--- src/rtl/pipeline_ctrl_pkg.sv ---
// pipeline_ctrl_pkg
// Shared types and constants for the pipeline hazard/stall controller.
//   ctrl_state_t : controller FSM states
//   REG_ADDR_W   : register-number width
//   CNT_W        : statistics counter width
//   sat_inc      : saturating increment for the statistics counters
package pipeline_ctrl_pkg;

  localparam int REG_ADDR_W = 4;
  localparam int CNT_W      = 16;

  typedef enum logic [1:0] {
    RUN        = 2'd0,
    MULTI_WAIT = 2'd1,
    HALT       = 2'd2
  } ctrl_state_t;

  // Counters stick at all-ones instead of wrapping.
  function automatic logic [CNT_W-1:0] sat_inc(input logic [CNT_W-1:0] value);
    return (value == {CNT_W{1'b1}}) ? value : value + 1'b1;
  endfunction

endpackage

--- src/rtl/pipeline_ctrl_load_use_detect.sv ---
// load_use_detect
// Pure comparator: flags a load in EXE whose destination is read by the
// instruction currently in ID.
//   id_rs1/id_rs2          in  source register numbers in ID
//   id_rs1_used/_rs2_used  in  ID instruction really reads that source
//   exe_rd                 in  destination register of the EXE instruction
//   exe_mem_read           in  EXE instruction is a load
//   load_use               out hazard present this cycle
module load_use_detect
  import pipeline_ctrl_pkg::*;
(
  input  logic [REG_ADDR_W-1:0] id_rs1,
  input  logic [REG_ADDR_W-1:0] id_rs2,
  input  logic                  id_rs1_used,
  input  logic                  id_rs2_used,
  input  logic [REG_ADDR_W-1:0] exe_rd,
  input  logic                  exe_mem_read,
  output logic                  load_use
);

  // R0 is compared like any other register; no zero-register exemption.
  assign load_use = exe_mem_read &&
                    ((id_rs1_used && (id_rs1 == exe_rd)) ||
                     (id_rs2_used && (id_rs2 == exe_rd)));

endmodule

--- src/rtl/pipeline_ctrl.sv ---
// pipeline_ctrl
// Hazard and stall controller for the five-stage pipeline. Drives the
// load enables / bubble flushes of the PC, IF/ID, ID/EXE and EXE/MEM
// registers, handles load-use, taken branch, multi-cycle EXE ops and HALT,
// freezes everything while data memory is busy, and keeps statistics.
//   clk, reset                    clock, synchronous active-high reset
//   id_rs1/2, id_rs1/2_used       ID-stage source operands
//   exe_rd, exe_mem_read          EXE-stage destination / load flag
//   exe_branch_taken, exe_halt    EXE-stage control events
//   exe_multi_start, multi_done   multi-cycle op handshake
//   mem_busy                      data memory not ready
//   resume                        leave HALT
//   pc_en .. exe_mem_en           register load enables
//   if_id_flush .. exe_mem_flush  load a NOP bubble
//   halted                        state is HALT
//   mem_timeout_err               sticky memory-timeout flag
//   stall_cnt, flush_cnt          saturating statistics
module pipeline_ctrl
  import pipeline_ctrl_pkg::*;
#(
  parameter int MEM_TIMEOUT = 255
) (
  input  logic                  clk,
  input  logic                  reset,
  input  logic [REG_ADDR_W-1:0] id_rs1,
  input  logic [REG_ADDR_W-1:0] id_rs2,
  input  logic                  id_rs1_used,
  input  logic                  id_rs2_used,
  input  logic [REG_ADDR_W-1:0] exe_rd,
  input  logic                  exe_mem_read,
  input  logic                  exe_branch_taken,
  input  logic                  exe_halt,
  input  logic                  exe_multi_start,
  input  logic                  multi_done,
  input  logic                  mem_busy,
  input  logic                  resume,
  output logic                  pc_en,
  output logic                  if_id_en,
  output logic                  id_exe_en,
  output logic                  exe_mem_en,
  output logic                  if_id_flush,
  output logic                  id_exe_flush,
  output logic                  exe_mem_flush,
  output logic                  halted,
  output logic                  mem_timeout_err,
  output logic [CNT_W-1:0]      stall_cnt,
  output logic [CNT_W-1:0]      flush_cnt
);

  localparam int BUSY_W = $clog2(MEM_TIMEOUT + 1);
  localparam logic [BUSY_W-1:0] BUSY_MAX = BUSY_W'(MEM_TIMEOUT);

  ctrl_state_t       state_reg, state_next;
  logic [CNT_W-1:0]  stall_cnt_reg, flush_cnt_reg;
  logic [BUSY_W-1:0] busy_cnt_reg, busy_cnt_next;
  logic              timeout_reg;
  logic              stall_inc, flush_inc;
  logic              load_use;

  load_use_detect u_load_use_detect (
    .id_rs1       (id_rs1),
    .id_rs2       (id_rs2),
    .id_rs1_used  (id_rs1_used),
    .id_rs2_used  (id_rs2_used),
    .exe_rd       (exe_rd),
    .exe_mem_read (exe_mem_read),
    .load_use     (load_use)
  );

  // Next state, Mealy outputs and counter strobes.
  always_comb begin
    pc_en         = 1'b1;
    if_id_en      = 1'b1;
    id_exe_en     = 1'b1;
    exe_mem_en    = 1'b1;
    if_id_flush   = 1'b0;
    id_exe_flush  = 1'b0;
    exe_mem_flush = 1'b0;
    state_next    = state_reg;
    stall_inc     = 1'b0;
    flush_inc     = 1'b0;

    if (reset || mem_busy) begin
      // Full freeze: nothing loads and nothing is bubbled; state holds.
      pc_en      = 1'b0;
      if_id_en   = 1'b0;
      id_exe_en  = 1'b0;
      exe_mem_en = 1'b0;
      stall_inc  = !reset;
    end else begin
      case (state_reg)
        RUN: begin
          if (exe_branch_taken) begin
            if_id_flush  = 1'b1;
            id_exe_flush = 1'b1;
            flush_inc    = 1'b1;
          end else if (exe_halt) begin
            // HALT moves on to MEM; younger instructions are held.
            pc_en        = 1'b0;
            if_id_en     = 1'b0;
            id_exe_flush = 1'b1;
            stall_inc    = 1'b1;
            state_next   = HALT;
          end else if (exe_multi_start) begin
            // Multi-cycle op stays in EXE; MEM gets bubbles meanwhile.
            pc_en         = 1'b0;
            if_id_en      = 1'b0;
            id_exe_en     = 1'b0;
            exe_mem_flush = 1'b1;
            stall_inc     = 1'b1;
            state_next    = MULTI_WAIT;
          end else if (load_use) begin
            // One bubble: the load reaches MEM on this edge.
            pc_en        = 1'b0;
            if_id_en     = 1'b0;
            id_exe_flush = 1'b1;
            stall_inc    = 1'b1;
          end
        end
        MULTI_WAIT: begin
          if (multi_done) begin
            state_next = RUN;
          end else begin
            pc_en         = 1'b0;
            if_id_en      = 1'b0;
            id_exe_en     = 1'b0;
            exe_mem_flush = 1'b1;
            stall_inc     = 1'b1;
          end
        end
        HALT: begin
          // Front end frozen, back end drains; not counted as a stall.
          pc_en        = 1'b0;
          if_id_en     = 1'b0;
          id_exe_flush = 1'b1;
          if (resume) begin
            state_next = RUN;
          end
        end
        default: begin
          state_next = RUN;
        end
      endcase
    end
  end

  // Consecutive-busy counter, saturating at the timeout threshold.
  always_comb begin
    busy_cnt_next = '0;
    if (mem_busy) begin
      busy_cnt_next = (busy_cnt_reg == BUSY_MAX) ? busy_cnt_reg : busy_cnt_reg + 1'b1;
    end
  end

  always_ff @(posedge clk) begin
    if (reset) begin
      state_reg     <= RUN;
      stall_cnt_reg <= '0;
      flush_cnt_reg <= '0;
      busy_cnt_reg  <= '0;
      timeout_reg   <= 1'b0;
    end else begin
      state_reg    <= state_next;
      busy_cnt_reg <= busy_cnt_next;
      if (stall_inc) begin
        stall_cnt_reg <= sat_inc(stall_cnt_reg);
      end
      if (flush_inc) begin
        flush_cnt_reg <= sat_inc(flush_cnt_reg);
      end
      // The error registers on the same edge the busy run hits the threshold.
      if (busy_cnt_next == BUSY_MAX) begin
        timeout_reg <= 1'b1;
      end
    end
  end

  assign halted          = (state_reg == HALT) && !reset;
  assign mem_timeout_err = timeout_reg;
  assign stall_cnt       = stall_cnt_reg;
  assign flush_cnt       = flush_cnt_reg;

endmodule

--- config.mk ---
export PLATFORM = asap7
export DESIGN_NAME = pipeline_ctrl
export DESIGN_NICKNAME = d
export VERILOG_FILES = /design/src/rtl/pipeline_ctrl_pkg.sv /design/src/rtl/pipeline_ctrl_load_use_detect.sv /design/src/rtl/pipeline_ctrl.sv
export SDC_FILE = /design/constraint.sdc
export NUM_CORES = 1
export LEC_CHECK = 0
export ABC_CLOCK_PERIOD_IN_PS = 350
export BUFFER_PORTS_ARGS = -buffer_cell BUFx3_ASAP7_75t_R
export CAP_MARGIN = 5
export CORE_ASPECT_RATIO = 0.5
export CORE_MARGIN = 1
export CORE_UTILIZATION = 30
export CORNER = TC
export CTS_CLUSTER_DIAMETER = 10
export CTS_CLUSTER_SIZE = 25
export DETAILED_ROUTE_END_ITERATION = 7
export PLACE_DENSITY = 0.58
export SYNTH_ARGS = -nofsm -noshare
export SYNTH_HDL_FRONTEND = slang
export SYNTH_SLANG_ARGS = --single-unit
--- constraint.sdc ---
# times in ps, capacitances in fF
create_clock -name clk -period 350 [get_ports clk]
set_input_delay 52.5 -clock clk [delete_from_list [all_inputs] [get_ports clk]]
set_output_delay 52.5 -clock clk [all_outputs]
set_load 1 [all_outputs]
==> flow_summary.toml, run 1 <==
[floorplan]
die_h_um = 9.70
core_area_um2 = 116
io_pins = 64
chipWidth_um = 17.4
die_area_um2 = 169
initial_core_util = 0.307
row_count = 28

[min_path]
hold_class = "in -> reg"
hold_depth = 2
holdPathEnd = "flush_cnt[15]"
hold_start = "reset"

[worst_setup_path]
cpPeakStageDelay_ps = 62
start_kind = "flop"
criticalPathCategory = "reg -> out"
crit_required_ps = 298
r2r-end = "stall_cnt[2]"
critPathCaptureType = "primary output"
cp_max_fo = 5
path_buf_inv = 3
r2r_start = "stall_cnt[4]"
worstRegToRegCells = 6
path_cells = "BUFx3 -> AND2x2 -> AND3x1 -> OR2x2 -> OR3x1 -> INVx1 -> BUFx3"
cp_slowest_cell = "DFFHQNx1"
ff2ff_setup_slack_ps = 29
crit_family = "simple AND/OR/NAND/NOR gates"
arrival_ps = 272
path_depth = 7
crit_top_cell = "BUFx3"

[sta]
maxSlewHeadroom = 0.773
setup_viol = 0
hold_violations = 0
fmax_ghz = 3.08
holdWs_ps = 16.0
setup_tns_ps = 0
worstMarginPinSlew_ps = 72.7
min_period_ps = 324
finalMaxSlewViolations = 0
timing.final.crit_share = 0.926
fin_skew_ps = 4.11
rsz0062_at_grt = "false"

[drt]
avgViaCountPerCell = 6.38
wirelength_m2_um = 297
vias = 2662
m3_length_um = 304
drt_iter0_drc = 24
ant_nets = 0
routed_wl_um = 682
wl_per_cell_um = 1.64
wl_m4_um = 48
dr.pass1.iters = 3
drcViolationCount = 0

[pwr]
internal-power_w = 0.000210
p_leak_nw = 44.6
power.share.clock = 0.330
sw_frac_of_total = 0.258
ir_drop_mv = 1.87
power.density_nw_per_um2 = 6450
seqPwrFrac = 0.526
netSwitchingPower_w = 0.0000729
pwr-share-comb = 0.144
total_power_w = 0.000283

[cts]
cts_inserted_buffers = 5
cts_tree = "built"
cts.path.max_buffers = 2
clockRootBuffer = "BUFx4"
path_clk_slew_ps = 25
insertion_delay_ps = 58
ctsResizeCount = 0
htree_levels = 2
cts.sinks = 43
cts_hold_buf = 0
post_cts.repair.setup_buffers = 0

[final_layout]
layout-drive-gt1-share = 0.413
n_fill_cell = 598
nNetsFinal = 383
diodes = 0
areaGrowthSynthToFinish_pct = 23.2

[synthesis]
synth_top_cell_area_share = 0.353
synthArstFlopShare = 0
ys_seq_area_frac = 0.353
netlist.top_cell.by_area = "DFFHQNx1"
syn_nets = 312
ys.flop_type = "DFFHQNx1"
synth_area_um2 = 35.5
synth.most_common_cell = "INVx1"
synth-seq-cells = 43
synth.avg_cell_area_um2 = 0.123
yosysWarnings = 1
netlist_instances = 289
synth_common_cells = "INVx1 (47), DFFHQNx1 (43), AND3x1 (23)"
ys_types = 28
synth.area.top_cells = "DFFHQNx1 (35%), XNOR2x2 (5.9%), INVx1 (5.8%)"

[global_routing]
grt_pass1_wl_um = 1120
grtUsageTotal = 0.0491
grt_max_degree = 30
grt_pass1_vias = 2621
globalRouteOverflowTotal = 0

[placement]
hpwl_um = 536
gp_congestion = 0.525
port_buffers = 63

[status]
status = "complete, no violations"

[flow_run]
max_cap_violations = 0
[cell type report]
type	count	area, um^2	share of cell area
Clock inverter	2	0.175	0.00400
Sequential cell	43	12.5	0.286
Timing Repair Buffer	73	6.44	0.147
Multi-Input combinational cell	189	20.2	0.461
Clock buffer	6	0.714	0.0163
Inverter	48	2.11	0.0483
Tap cell	56	1.63	0.0373
[layout by cell type, fill, tap and decap left out, types with 5 or more instances in the layout]
master / n
OR2x2: 12
NAND2x1: 9
OA21x2: 15
XNOR2x2: 13
OR4x1: 12
AND3x1: 23
INVx1: 47
AOI21x1: 7
OAI21x1: 14
BUFx3: 72
OR5x1: 9
OR3x1: 22
NOR2x1: 8
AO21x1: 10
AND2x2: 15
DFFHQNx1: 43
BUFx4: 5
[through the flow]
stage               setup slack [ps]  cell area, um^2  std cells   util
global placement                29.4             42.9        409  0.370
finish                          25.7             43.8        417  0.378
detailed placement              26.5             42.9        409  0.370
global route                    15.9             43.8        417  0.378
CTS                             24.2             43.8        417  0.378
floorplan                       24.0             35.5        289      -
[logic make-up after synthesis]
group | count (synthesis) | synth area share
AOI/OAI and AO/OA | 57 | 0.189
DFF | 43 | 0.353
and+or+nand+nor | 116 | 0.306
buffers and inverters | 57 | 0.0800
xor gates and xnor gates | 16 | 0.0722
[metal layers]
metal  track usage  part of all wire
M2           0.111              0.44
M7               0                 0
M3          0.0890              0.45
M4          0.0206             0.070
M6               0                 0
M5          0.0199             0.045
[worst max-delay path by stage]
stage,from,to
after floorplan,stall_cnt[2],stall_cnt[2]
after global placement,stall_cnt[4],stall_cnt[2]
after detailed placement,stall_cnt[4],stall_cnt[2]
after CTS,state_reg[1],id_exe_en
after global routing,state_reg[1],id_exe_en
final,state_reg[0],id_exe_en
[power by group through the flow]
stage | logic, W | registers [W] | clock network, W
2_1_floorplan | 0.0000261 | 0.000155 | 0
6_report | 0.0000406 | 0.000149 | 0.0000933
3_3_place_gp | 0.0000409 | 0.000155 | 0
5_1_grt | 0.0000427 | 0.000149 | 0.000100
3_5_place_dp | 0.0000410 | 0.000155 | 0
4_1_cts | 0.0000411 | 0.000149 | 0.0000953
Power figures use the tool's default switching activity.
==> inputs of run 2 (changes only) <==
--- a/config.mk
+++ b/config.mk
@@ -5,6 +5,7 @@
 export SDC_FILE = /design/constraint.sdc
 export NUM_CORES = 1
 export LEC_CHECK = 0
+export ABC_AREA = 1
 export ABC_CLOCK_PERIOD_IN_PS = 350
 export BUFFER_PORTS_ARGS = -buffer_cell BUFx3_ASAP7_75t_R
 export CAP_MARGIN = 5
@@ -15,7 +16,7 @@
 export CTS_CLUSTER_DIAMETER = 10
 export CTS_CLUSTER_SIZE = 25
 export DETAILED_ROUTE_END_ITERATION = 7
-export PLACE_DENSITY = 0.58
+export PLACE_DENSITY = 0.57
 export SYNTH_ARGS = -nofsm -noshare
 export SYNTH_HDL_FRONTEND = slang
 export SYNTH_SLANG_ARGS = --single-unit
==> run 2 against run 1 <==
Effect of this change:
- register-to-register slack got worse by 10 ps
- global-route usage increased by 0.074 points
- worst hold slack improved by 10 ps
- worst setup slack got worse by 7.1 ps
- via count increased by 16%
- clock skew decreased by 0.089 ps
- sequential share of layout area decreased by 5.2 points
- flip-flop and latch count unchanged
- final cell count increased by 19%
- fmax decreased by 2.1%
- critical endpoint is now stall_cnt[6]
==> flow_summary.toml, run 2 <==
[status]
status = "complete, no violations"

[worst_setup_path]
arrival_ps = 377
critPathCaptureType = "flop"
cp_max_fo = 16
criticalPathCategory = "reg -> reg"
start_kind = "flop"
crit_required_ps = 395

[cts]
cts_tree = "built"
cts.sinks = 43
htree_levels = 2
insertion_delay_ps = 59
cts_hold_buf = 0
clockRootBuffer = "BUFx4"
path_clk_slew_ps = 29
post_cts.repair.setup_buffers = 0
cts.path.max_buffers = 2
cts_inserted_buffers = 5
ctsResizeCount = 0

[synthesis]
syn_nets = 389
synthArstFlopShare = 0
synth_common_cells = "INVx1 (48), DFFHQNx1 (43), NAND2x1 (37)"
netlist_instances = 366
ys_types = 34
netlist.top_cell.by_area = "DFFHQNx1"
synth_area_um2 = 46.0
yosysWarnings = 1
synth-seq-cells = 43
synth_top_cell_area_share = 0.273
synth.most_common_cell = "INVx1"
ys.flop_type = "DFFHQNx1"
synth.area.top_cells = "DFFHQNx1 (27%), XOR2x2 (11%), AOI21x1 (8.6%)"
synth.avg_cell_area_um2 = 0.126
ys_seq_area_frac = 0.273

[drt]
drcViolationCount = 0
dr.pass1.iters = 2
wl_per_cell_um = 1.63
avgViaCountPerCell = 6.21
routed_wl_um = 809
vias = 3079
drt_iter0_drc = 62
ant_nets = 0

[sta]
setup_viol = 0
timing.final.crit_share = 0.947
fmax_ghz = 3.02
setup_tns_ps = 0
min_period_ps = 331
rsz0062_at_grt = "false"
hold_violations = 0
worstMarginPinSlew_ps = 112
holdWs_ps = 26.0
fin_skew_ps = 4.02
finalMaxSlewViolations = 0
maxSlewHeadroom = 0.649

[flow_run]
max_cap_violations = 0

[pwr]
total_power_w = 0.000305
ir_drop_mv = 1.67
power.density_nw_per_um2 = 5710
p_leak_nw = 50.2

[floorplan]
core_area_um2 = 151
io_pins = 64
chipWidth_um = 19.5
row_count = 32
die_area_um2 = 210
die_h_um = 10.8
initial_core_util = 0.305

[final_layout]
layout_commonest_cell = "BUFx3"
fin_util = 0.354
layout-drive-gt1-share = 0.354
diodes = 0
final_cell_mix = "BUFx3 (72), INVx1 (48), DFFHQNx1 (43), NAND2x1 (37), NOR2x1 (35)"
nNetsFinal = 454
areaGrowthSynthToFinish_pct = 16.1
n_fill_cell = 764

[global_routing]
grtUsageTotal = 0.0499
grt_pass1_wl_um = 1370
grt_max_degree = 28
globalRouteOverflowTotal = 0
grt_pass1_vias = 3013

[placement]
hpwl_um = 655
port_buffers = 63
gp_congestion = 0.538

[min_path]
hold_class = "in -> reg"
## run 2: cell count changes after synthesis, sizes merged, moves of 13 or more
| cell | previous run | this run |
|---|---|---|
| NAND2 | 9 | 40 |
| NOR2 | 8 | 38 |
| XOR2 | 3 | 31 |
| AOI21 | 7 | 34 |
| NAND3 | 0 | 21 |
| OR3 | 22 | 5 |
| OA21 | 15 | 2 |
## run 2: path summary, 6_finish.rpt
| kind | slack, ps | end | from | cells after the start |
|---|---|---|---|---|
| worst max-delay path | 19 | stall_cnt[6] | stall_cnt[1] | 10 |
| worst max register to register | 19 | stall_cnt[6] | stall_cnt[1] | 10 |
| worst min-delay path | 26 | state_reg[1] | exe_halt | 3 |
| worst min register to register | 53 | mem_timeout_err | mem_timeout_err | 1 |
## run 2: where the power goes
group          switching (W)  internal [W]  leakage [nW]
sequential        0.00000272      0.000147          9.43
combinational      0.0000338     0.0000257          39.6
clock              0.0000541     0.0000410          1.11
total              0.0000906      0.000214          50.2
## run 2: cells by family after synthesis
kind of cell / share of synthesized area
AOI/OAI and AO/OA: 0.198
xor gates and xnor gates: 0.115
buffers and inverters: 0.101
and+or+nand+nor: 0.313
DFF: 0.273
## run 2: area by class of cell
class / count / area, um^2 / area share
clock buffers: 6 / 0.714 / 0.0134
clock inverters: 2 / 0.175 / 0.00328
inverters: 60 / 2.86 / 0.0535
multi-input cells: 248 / 28.8 / 0.539
flip-flops and latches: 43 / 12.5 / 0.235
well taps: 64 / 1.87 / 0.0349
repair buffers: 73 / 6.44 / 0.121
## run 2: per-layer routing
| metal | up-vias | routed length [um] | global-route usage |
|---|---|---|---|
| M7 | - | 0 | 0 |
| M6 | 0 | 0 | 0 |
| M5 | 0 | 30 | 0.0126 |
| M4 | 40 | 71 | 0.0240 |
| M3 | 117 | 348 | 0.0919 |
| M2 | 1630 | 357 | 0.115 |
| M1 | 1292 | - | - |
## run 2: metrics by stage
stage / setup slack (ps) / instances / area, um^2
finish: 18.7 / 496 / 53.4
global route: 4.33 / 496 / 53.4
CTS: 18.3 / 496 / 53.4
detailed placement: 18.5 / 488 / 52.5
global placement: 21.7 / 488 / 52.5
floorplan: 39.8 / 366 / 46.0
## run 2: worst max-delay path, cell delays in order (launching register included)
cell and delay (ps):
DFFHQNx1 70, NOR2x2 21, AND3x4 32, NAND2x2 23, NOR3x2 24, NAND2x2 20
INVx3 10, AOI21x1 23, BUFx3 55, NAND3x1 19, AOI21x1 15
==> inputs of run 3 (changes only) <==
--- a/config.mk
+++ b/config.mk
@@ -19,4 +19,6 @@
 export PLACE_DENSITY = 0.57
 export SYNTH_ARGS = -nofsm -noshare
 export SYNTH_HDL_FRONTEND = slang
+export SYNTH_HIERARCHICAL = 1
+export SYNTH_MINIMUM_KEEP_SIZE = 0
 export SYNTH_SLANG_ARGS = --single-unit
==> run 3 against run 2 <==
Effect of this change:
- via count shrank 9.5%
- global-route usage shrank 0.29 points
- fmax grew 3.0%
==> flow_summary.toml, run 3 <==
[status]
status = "complete, no violations"

[synthesis]
synth_area_um2 = 42.4
synth_top_cell_area_share = 0.295
netlist_instances = 344
netlist.top_cell.by_area = "DFFHQNx1"
yosysWarnings = 33
synth.area.top_cells = "DFFHQNx1 (30%), NOR2x1 (8.5%), NAND2x1 (7.8%)"
synth.avg_cell_area_um2 = 0.123
synth_common_cells = "INVx1 (55), DFFHQNx1 (43), NOR2x1 (41)"
syn_nets = 367
ys.flop_type = "DFFHQNx1"
synthArstFlopShare = 0
ys_seq_area_frac = 0.295
synth-seq-cells = 43
synth.most_common_cell = "INVx1"
ys_types = 33

[pwr]
power.density_nw_per_um2 = 6190
power.share.clock = 0.367
pwr-share-comb = 0.153
p_leak_nw = 46.4
ir_drop_mv = 1.93
seqPwrFrac = 0.481
internal-power_w = 0.000233
sw_frac_of_total = 0.252
netSwitchingPower_w = 0.0000787

[final_layout]
fin_area_um2 = 50.4
layout_commonest_cell = "BUFx3"
diodes = 0
areaGrowthSynthToFinish_pct = 18.8
final-seq-area_um2 = 12.5
layout-drive-gt1-share = 0.350
multi_input_area_um2 = 26.2
final_cell_mix = "BUFx3 (66), INVx1 (55), DFFHQNx1 (43), NOR2x1 (41), NAND2x1 (38)"
nNetsFinal = 433
n_fill_cell = 658

[drt]
drt_iter0_drc = 25
vias = 2788
wl_per_cell_um = 1.55
routed_wl_um = 728
dr.pass1.iters = 3
avgViaCountPerCell = 5.92
drcViolationCount = 0
ant_nets = 0

[floorplan]
row_count = 30
io_pins = 64
initial_core_util = 0.312
core_area_um2 = 136
die_h_um = 10.4
chipWidth_um = 18.8
die_area_um2 = 196

[sta]
fin_skew_ps = 3.89
finalMaxSlewViolations = 0
holdWs_ps = 21.4
setup_ws_ps = 28.2
setup_viol = 0
min_period_ps = 322
fmax_ghz = 3.11
timing.final.crit_share = 0.919
setup_tns_ps = 0
rsz0062_at_grt = "false"
hold_violations = 0
worstMarginPinSlew_ps = 69.4
maxSlewHeadroom = 0.783

[cts]
htree_levels = 2
insertion_delay_ps = 57
cts_inserted_buffers = 5
path_clk_slew_ps = 25
ctsResizeCount = 0
cts_hold_buf = 0
post_cts.repair.setup_buffers = 0
cts.sinks = 43
clockRootBuffer = "BUFx4"
cts_tree = "built"
cts.path.max_buffers = 2

[global_routing]
grtUsagem2 = 0.108
grtUsageTotal = 0.0470
grt_max_degree = 16
grt_use_m4 = 0.0232
grt_pass1_vias = 2731
top_usage_layer = "M2"
grt_util_m3 = 0.0834
globalRouteOverflowTotal = 0
grt_pass1_wl_um = 1220

[placement]
port_buffers = 63
hpwl_um = 599
gp_congestion = 0.541
dpl_worst_slack_ps = 27.4
placed_area_um2 = 49.2

[min_path]
hold_class = "in -> reg"

[worst_setup_path]
arrival_ps = 269
cpPeakStageDelay_ps = 80
start_kind = "flop"
cp_slowest_cell = "DFFHQNx1"
path_cells = "OR3x1 -> AND2x2 -> OA211x2 -> BUFx3"
critPathCaptureType = "primary output"
path_buf_inv = 1
criticalPathCategory = "reg -> out"
crit_required_ps = 298
cp_max_fo = 6
crit_family = "flip-flops"

[flow_run]
max_cap_violations = 0
-- run 3: cell types whose count changed after synthesis, moves of 4 or more --
cell,previous run,this run
AOI211x1,0,4
AOI21x1,34,20
INVx1,48,55
INVx2,10,5
NAND2x2,3,7
NAND3x1,21,11
NOR2x1,35,41
NOR2x2,3,9
OA21x2,2,10
OAI21x1,26,21
XOR2x1,0,5
XOR2x2,31,11
-- run 3: metal layers --
metal | share of wire | wire length [um]
M4 | 0.071 | 52
M6 | 0 | 0
M5 | 0.047 | 34
M2 | 0.46 | 333
M7 | 0 | 0
M3 | 0.42 | 309
-- run 3: area by class of cell --
cell class,instances,area share
multi-input cells,230,0.519
flip-flops and latches,43,0.249
repair buffers,66,0.115
inverters,64,0.0596
well taps,60,0.0347
clock buffers,8,0.0234
-- run 3: worst paths after layout --
path | startpoint | endpoint | slack, ps | depth (start not counted)
worst min register to register | mem_timeout_err | mem_timeout_err | 53 | 1
worst min-delay path | reset | mem_timeout_err | 21 | 2
worst max-delay path | state_reg[0] | pc_en | 28 | 4
worst max register to register | stall_cnt[0] | stall_cnt[10] | 56 | 10
-- run 3: kinds of logic (layout without fill, tap and decap cells) --
family | after synthesis | after routing | synth area share
and+or+nand+nor | 141 | 141 | 0.351
xor gates and xnor gates | 20 | 20 | 0.0773
AOI/OAI and AO/OA | 69 | 69 | 0.188
DFF | 43 | 43 | 0.295
buffers and inverters | 71 | 138 | 0.0879
-- run 3: power by group through the flow --
stage	Clock [W]	Sequential [W]	Combinational, W
finish	0.000114	0.000150	0.0000476
floorplan	0	0.000156	0.0000352
global route	0.000121	0.000150	0.0000504
global placement	0	0.000156	0.0000481
CTS	0.000117	0.000150	0.0000483
detailed placement	0	0.000156	0.0000482
-- run 3: stage by stage --
stage               instances  total power [W]  utilization
floorplan                 344         0.000191            -
global placement          463         0.000204        0.362
detailed placement        463         0.000205        0.362
CTS                       471         0.000315        0.371
global route              471         0.000321        0.371
finish                    471         0.000312        0.371
